===== config.mk =====
export PLATFORM = asap7
export DESIGN_NAME = serial_io_buffer
export DESIGN_NICKNAME = d
export VERILOG_FILES = /design/src/rtl/serial_io_buffer.sv
export SDC_FILE = /design/constraint.sdc
export NUM_CORES = 1
export LEC_CHECK = 0
export ABC_CLOCK_PERIOD_IN_PS = 1210
export BUFFER_PORTS_ARGS = -buffer_cell BUFx2_ASAP7_75t_R
export CAP_MARGIN = 20
export CORE_AREA = 1 1 27.3 27.5
export CORNER = WC
export CTS_CLUSTER_SIZE = 16
export DETAILED_ROUTE_END_ITERATION = 6
export DIE_AREA = 0 0 28.3 28.5
export PLACE_DENSITY = 0.57
export SYNTH_ARGS = -nofsm -noshare
export SYNTH_HDL_FRONTEND = slang
export SYNTH_HIERARCHICAL = 1
export SYNTH_MINIMUM_KEEP_SIZE = 0
export SYNTH_SLANG_ARGS = --single-unit

===== constraint.sdc =====
# times in ps, capacitances in fF
create_clock -name clock -period 1210 [get_ports clock]
set_input_delay 181.5 -clock clock [delete_from_list [all_inputs] [get_ports clock]]
set_output_delay 181.5 -clock clock [all_outputs]
set_load 5 [all_outputs]

===== src/rtl/serial_io_buffer.sv =====
// Bidirectional byte-stream buffer between the processor serial port and the host
// console: independent TX/RX FIFOs, occupancy counters, sticky error flags, line-buffered TX.

module serial_io_buffer_fifo #(
  parameter int DATA_W = 8,
  parameter int DEPTH  = 16,
  parameter int CNT_W  = $clog2(DEPTH) + 1
) (
  input  logic              clock,
  input  logic              reset,
  input  logic              wr_req,
  input  logic [DATA_W-1:0] wr_data,
  input  logic              rd_req,
  output logic [DATA_W-1:0] rd_data,
  output logic [CNT_W-1:0]  count,
  output logic              full,
  output logic              empty,
  output logic              wr_fire,
  output logic              rd_fire
);
  localparam int PTR_W = $clog2(DEPTH);

  logic [DATA_W-1:0] mem [DEPTH];
  logic [PTR_W-1:0]  wr_ptr;
  logic [PTR_W-1:0]  rd_ptr;

  // Acceptance is judged on start-of-cycle occupancy, so a pop never frees room
  // for a push in the same cycle.
  assign full    = (count == CNT_W'(DEPTH));
  assign empty   = (count == '0);
  assign wr_fire = wr_req & ~full;
  assign rd_fire = rd_req & ~empty;
  assign rd_data = mem[rd_ptr];

  // NOTE: storage is deliberately not reset; the count alone says which entries are live.
  always_ff @(posedge clock) begin
    if (wr_fire) mem[wr_ptr] <= wr_data;
  end

  // NOTE: state registers use non-blocking assignment so every flop samples pre-edge values.
  always_ff @(posedge clock) begin
    if (reset) begin
      wr_ptr <= '0;
      rd_ptr <= '0;
      count  <= '0;
    end else begin
      if (wr_fire) wr_ptr <= wr_ptr + PTR_W'(1);
      if (rd_fire) rd_ptr <= rd_ptr + PTR_W'(1);
      count <= count + CNT_W'(wr_fire) - CNT_W'(rd_fire);
    end
  end
endmodule

module serial_io_buffer #(
  parameter int         DATA_W    = 8,
  parameter int         DEPTH     = 16,
  parameter bit         LINE_MODE = 1'b0,
  parameter logic [7:0] NEWLINE   = 8'h0A
) (
  input  logic                       clock,
  input  logic                       reset,
  input  logic [DATA_W-1:0]          cpu_tx_data,
  input  logic                       cpu_tx_wren,
  output logic                       cpu_tx_ready,
  output logic [DATA_W-1:0]          cpu_rx_data,
  output logic                       cpu_rx_valid,
  input  logic                       cpu_rx_rden,
  output logic [DATA_W-1:0]          host_tx_data,
  output logic                       host_tx_valid,
  input  logic                       host_tx_ready,
  input  logic [DATA_W-1:0]          host_rx_data,
  input  logic                       host_rx_valid,
  output logic                       host_rx_ready,
  output logic [$clog2(DEPTH):0]     tx_count,
  output logic [$clog2(DEPTH):0]     rx_count,
  output logic                       tx_overflow,
  output logic                       rx_underflow
);
  localparam int CNT_W = $clog2(DEPTH) + 1;
  localparam int CMP_W = (DATA_W < 8) ? DATA_W : 8;

  logic tx_full, tx_empty, tx_wr_fire, tx_rd_fire;
  logic rx_full, rx_empty, rx_wr_fire, rx_rd_fire;
  logic nl_in, nl_out;
  logic [CNT_W-1:0] nl_count;

  serial_io_buffer_fifo #(.DATA_W(DATA_W), .DEPTH(DEPTH), .CNT_W(CNT_W)) u_tx_fifo (
    .clock   (clock),
    .reset   (reset),
    .wr_req  (cpu_tx_wren),
    .wr_data (cpu_tx_data),
    .rd_req  (host_tx_valid & host_tx_ready),
    .rd_data (host_tx_data),
    .count   (tx_count),
    .full    (tx_full),
    .empty   (tx_empty),
    .wr_fire (tx_wr_fire),
    .rd_fire (tx_rd_fire)
  );

  serial_io_buffer_fifo #(.DATA_W(DATA_W), .DEPTH(DEPTH), .CNT_W(CNT_W)) u_rx_fifo (
    .clock   (clock),
    .reset   (reset),
    .wr_req  (host_rx_valid),
    .wr_data (host_rx_data),
    .rd_req  (cpu_rx_rden),
    .rd_data (cpu_rx_data),
    .count   (rx_count),
    .full    (rx_full),
    .empty   (rx_empty),
    .wr_fire (rx_wr_fire),
    .rd_fire (rx_rd_fire)
  );

  assign cpu_tx_ready  = ~tx_full;
  assign host_rx_ready = ~rx_full;
  assign cpu_rx_valid  = ~rx_empty;

  // Resident-newline tally; in line mode a partial line is held back until it is
  // terminated or the FIFO fills. Neither condition can clear without a pop, so a
  // released byte stays offered until the host takes it.
  assign nl_in  = (cpu_tx_data[CMP_W-1:0]  == NEWLINE[CMP_W-1:0]);
  assign nl_out = (host_tx_data[CMP_W-1:0] == NEWLINE[CMP_W-1:0]);

  always_ff @(posedge clock) begin
    if (reset) begin
      nl_count <= '0;
    end else begin
      nl_count <= nl_count + CNT_W'(tx_wr_fire & nl_in) - CNT_W'(tx_rd_fire & nl_out);
    end
  end

  assign host_tx_valid = ~tx_empty & (~LINE_MODE | (nl_count != '0) | tx_full);

  always_ff @(posedge clock) begin
    if (reset) begin
      tx_overflow  <= 1'b0;
      rx_underflow <= 1'b0;
    end else begin
      tx_overflow  <= tx_overflow  | (cpu_tx_wren & tx_full);
      rx_underflow <= rx_underflow | (cpu_rx_rden & rx_empty);
    end
  end

  // rx_wr_fire / rx_rd_fire are consumed inside the FIFO; the top only needs full/empty.
  logic unused_fire;
  assign unused_fire = rx_wr_fire ^ rx_rd_fire;
endmodule


# Yosys cells after proc, flatten, opt, wreduce, memory -nomap -nowiden
# Memories as Yosys holds them, arrays and structs flattened. A register that Yosys moved wholly into a read port is not among the register bits.
# Index checks and enable logic that the tools add are counted.
[totals]
n_memories = 2
reg_bits = 28
inputBits = 22
ram_bits = 256
elab_cells = 43
[classes]
bitwise = 13
add_sub_neg = 8
eq_ne = 2
muxes = 8
n_reduce_logical = 2
[memory_table]
columns = ["memory", "depth", "word_bits", "rd", "rd_ports_with_merged_regs", "write_ports", "line", "text"]
rows = [
  ["u_rx_fifo.mem", 16, 8, 1, 1, 1, "23", "logic [DATA_W-1:0] mem [DEPTH];"],
  ["u_tx_fifo.mem", 16, 8, 1, 1, 1, "23", ""],
]
[ops]
columns = ["operator", "n"]
rows = [
  ["4-bit by 1-bit adder with 4-bit output, second input constant", 4],
  ["4-bit 2-to-1 mux", 4],
  ["5-bit by 1-bit adder with 5-bit output", 2],
  ["5-bit equality test, second input constant", 2],
  ["5-bit zero test", 2],
  ["5-bit by 1-bit subtractor with 5-bit output", 2],
  ["1-bit bitwise AND", 7],
  ["1-bit 2-to-1 mux", 4],
  ["1-bit inverter", 4],
  ["1-bit OR", 2],
]

# Logic depth before layout (Yosys ltp)
[depth]
depth_word = 6
mapped_depth = 12

# Modules after synthesis
# Netlist, hierarchy kept.
[by_module_without_submodules]
columns = ["module", "cells_each", "area_per_inst_um2", "n_inst"]
rows = [
  ["serial_io_buffer_fifo at u_tx_fifo", 840, 101.929, 1],
  ["serial_io_buffer_fifo at u_rx_fifo", 840, 101.870, 1],
  ["serial_io_buffer", 13, 1.443, 1],
]

# Worst setup path after synthesis
# No wires, ideal clock.
[synth_path]
path_kind = "reg-to-reg"
start = "reg u_tx_fifo.count[3]"
end = "reg u_tx_fifo.count[4]"
t_arrival_ps = 578.6
slack_ps = 603.1
stages_incl_launch_ff = 13
required_time_ps = 1181.7
path_cell_list = "DFFHQNx1 -> BUFx2 -> AND5x1 -> INVx4 -> AND2x4 -> INVx1 -> NOR2x1 -> AND2x2 -> FAx1 -> INVx1 -> OR4x1 -> AOI21x1 -> OA21x2"
[synth_between]
elab_chain_cells = 5
[synth_lines]
columns = ["element", "line", "text"]
rows = [
  ["start, declared", "15", "output logic [CNT_W-1:0] count,"],
  ["start signal, assigned", "49", "count <= count + CNT_W'(wr_fire) - CNT_W'(rd_fire);"],
  ["5-bit zero test (*)", "30", "assign empty = (count == '0);"],
  ["named net tx_empty", "82", "logic tx_full, tx_empty, tx_wr_fire, tx_rd_fire;"],
  ["1-bit inverter (*)", "133", "assign host_tx_valid = ~tx_empty & (~LINE_MODE | (nl_count != '0) | tx_full);"],
  ["named net host_tx_valid", "69", "output logic host_tx_valid,"],
  ["1-bit bitwise AND", "92", ".rd_req (host_tx_valid & host_tx_ready),"],
  ["1-bit bitwise AND (*)", "32", "assign rd_fire = rd_req & ~empty;"],
  ["named net tx_rd_fire", "82", ""],
  ["5-bit by 1-bit subtractor with 5-bit output (*)", "49", ""],
]
# The timed path passes the listed nets; every way through them passes the cells marked *.
# A chain may end at the register's enable or synchronous reset.

==> run_results.csv <==
group,metric,value,unit
die,rows,97,
setup_path,cp_max_fo,91,
setup_path,cp-start-kind,"register",
hold_path,whs_path_depth,1,
route,drt-total-wl,4880,um
finish,nFillCells,3138,
setup_path,arrival,727,ps
setup_path,worst-endpoint-required,1029,ps
setup_path,path_cells,"BUFx5 -> INVx1 -> OA211x2 -> OA33x2 -> AND3x1 -> BUFx2",
synthesis,avgSynthCellArea,0.121,um^2
die,dieArea,807,um^2
global_route,grt_overflow,0,
setup_path,regToRegSetupSlack,571,ps
route,viasPerCell,7.75,
die,fp.dieW,28.3,um
pwr,max-vdd-ir-drop,1280,uV
die,start_util,0.298,
clock_tree,numClockSinks,292,
clock_tree,cts_hold_buf,0,
setup_path,crit_family,"buffers and inverters",
die,core_region_area,687,um^2
setup_path,slowest_stage,"DFFHQNx3",
sta,slew_viol_final,0,
sta,fmax,1.10,GHz
sta,fin_skew,13.3,ps
clock_tree,clock_latency,130,ps
pwr,p_total,0.806,mW
sta,setup_viol,0,
setup_path,reg2reg_from,"u_tx_fifo/count[3]$_SDFF_PP0_",
hold_path,holdPathEnd,"rx_underflow$_SDFF_PP0_",
setup_path,end_kind,"primary output",
clock_tree,cts_made_buffers,22,
sta,slew_headroom,0.153,
global_route,groute.usage.overall,0.0701,
route,antenna_left,0,
clock_tree,clk_pin_slew,20,ps
route,drc,0,
die,pin_count,54,
clock_tree,cts_htree_levels,1,
clock_tree,clk_path_buf_depth,3,
job,maxCapViolations,0,
synthesis,synthCells,1691,
finish,drive_gt1_frac,0.187,
clock_tree,cts_root_buf,"BUFx8",
pwr,power.density,3750,nW/um^2
clock_tree,cts_tree,"done",
hold_path,worstHoldPathType,"register to register",
route,dr_total_vias,14680,
sta,min_period,908,ps
route,wl_per_cell,2.58,um
die,fp.dieH,28.5,um
sta,period_share,0.751,
place,portBuffers,53,
global_route,grt_pass1_wl,7290,um
setup_path,rr_worst_depth,11,
setup_path,r2r_end,"u_tx_fifo/count[4]$_SDFF_PP0_",
setup_path,crit_buf_inv,3,
status,status,"finished clean",
sta,rsz0062_at_grt,"false",
clock_tree,postCtsSetupRepairBufs,0,
sta,hold_viol,0,
place,hpwlAfterDp,3010,um
sta,tightest_slew,271,ps
place,gp_congestion,0.556,
sta,tns,0,ps
finish,diodes,0,
synthesis,synth_nets,1715,
finish,nNetsFinal,1659,
route,drt_iter0_drc,330,
hold_path,min_from,"rx_underflow$_SDFF_PP0_",
global_route,grt_max_degree,92,
clock_tree,post_cts_resized,0,
pwr,p_leak,2630,nW
global_route,grt_pass1_vias,13023,
setup_path,path_class,"register to primary output",
synthesis,yosysWarnings,34,
finish,syn2layout_area_growth,4.69,%
route,first_pass_iters,4,
synthesis,syn-cell-area,205,um^2
setup_path,slowest_delay,164,ps
worst reg2reg max path: stages, from the launching register on:
cell and delay [ps]:
DFFHQNx1 114, AND5x1 114, INVx4 23, AND2x4 36
INVx1 38, NOR2x1 29, AND2x2 40, FAx1 61
INVx1 35, OR4x1 69, AOI21x1 20, OA21x2 38
power by group:
| group | internal, mW | switching, mW |
|---|---|---|
| registers | 0.297 | 0.0385 |
| clock network | 0.105 | 0.0829 |
| logic | 0.131 | 0.149 |
| total | 0.534 | 0.270 |
per-stage QoR:
| stage | hold WS (ps) | setup slack (ps) | cell area [um^2] | cells | utilization |
|---|---|---|---|---|---|
| finish | 80.1 | 302 | 215 | 1894 | 0.312 |
| detailed placement | 80.2 | 454 | 207 | 1854 | 0.301 |
| floorplan | 75.1 | 603 | 205 | 1691 | - |
| CTS | 80.2 | 315 | 215 | 1894 | 0.312 |
| global placement | 78.1 | 454 | 207 | 1854 | 0.301 |
| global route | 83.3 | 281 | 215 | 1894 | 0.312 |
area by class of cell:
class	instances	area, um^2	share of cell area
Multi-Input combinational cell	1013	98.6	0.459
Sequential cell	292	85.3	0.397
Inverter	238	10.5	0.0487
Clock buffer	38	8.03	0.0374
Tap cell	243	7.09	0.0330
Timing Repair Buffer	68	5.13	0.0239
Clock inverter	2	0.190	0.000882
layout by cell type (no fill, tap or decap), drive strengths merged, types with 6 or more instances in the layout:
cell type,count
OA21,10
XOR2,6
AO21,264
OR3,60
AND4,82
AND2,25
OR2,10
INV,240
OR5,10
OA211,134
AOI211,6
NAND2,160
AND5,6
BUF,106
AND3,144
AOI21,72
DFFHQN,292
metal layers:
metal	vias up	wire [um]	global-route usage
M5	0	103	0.0119
M6	0	0	0
M2	8146	2040	0.174
M4	88	358	0.0120
M7	-	0	0
M3	789	2370	0.143
M1	5657	-	-
how the worst max path moves through the flow:
stage                                     to  cells past startpoint  slack, ps                     startpoint
2_1_floorplan  u_tx_fifo/count[4]$_SDFF_PP0_                     12        603  u_tx_fifo/count[3]$_SDFF_PP0_
3_3_place_gp                 host_tx_data[1]                      6        454                       register
3_5_place_dp                 host_tx_data[1]                      6        454                       register
4_1_cts                      host_tx_data[1]                      6        315                       register
5_1_grt                      host_tx_data[1]                      6        281                       register
6_report                     host_tx_data[1]                      6        302                       register
registers in the layout, indices dropped and copies added, names as in the netlist, 4 cells and up, named ones only:
signal	cells
u_rx_fifo/rd_ptr	4
u_tx_fifo/wr_ptr	4
u_tx_fifo/rd_ptr	4
u_rx_fifo/mem	128
u_tx_fifo/mem	128
u_rx_fifo/count	5
u_tx_fifo/count	5
u_rx_fifo/wr_ptr	4
Note: power is estimated with default switching activity, not from simulation.
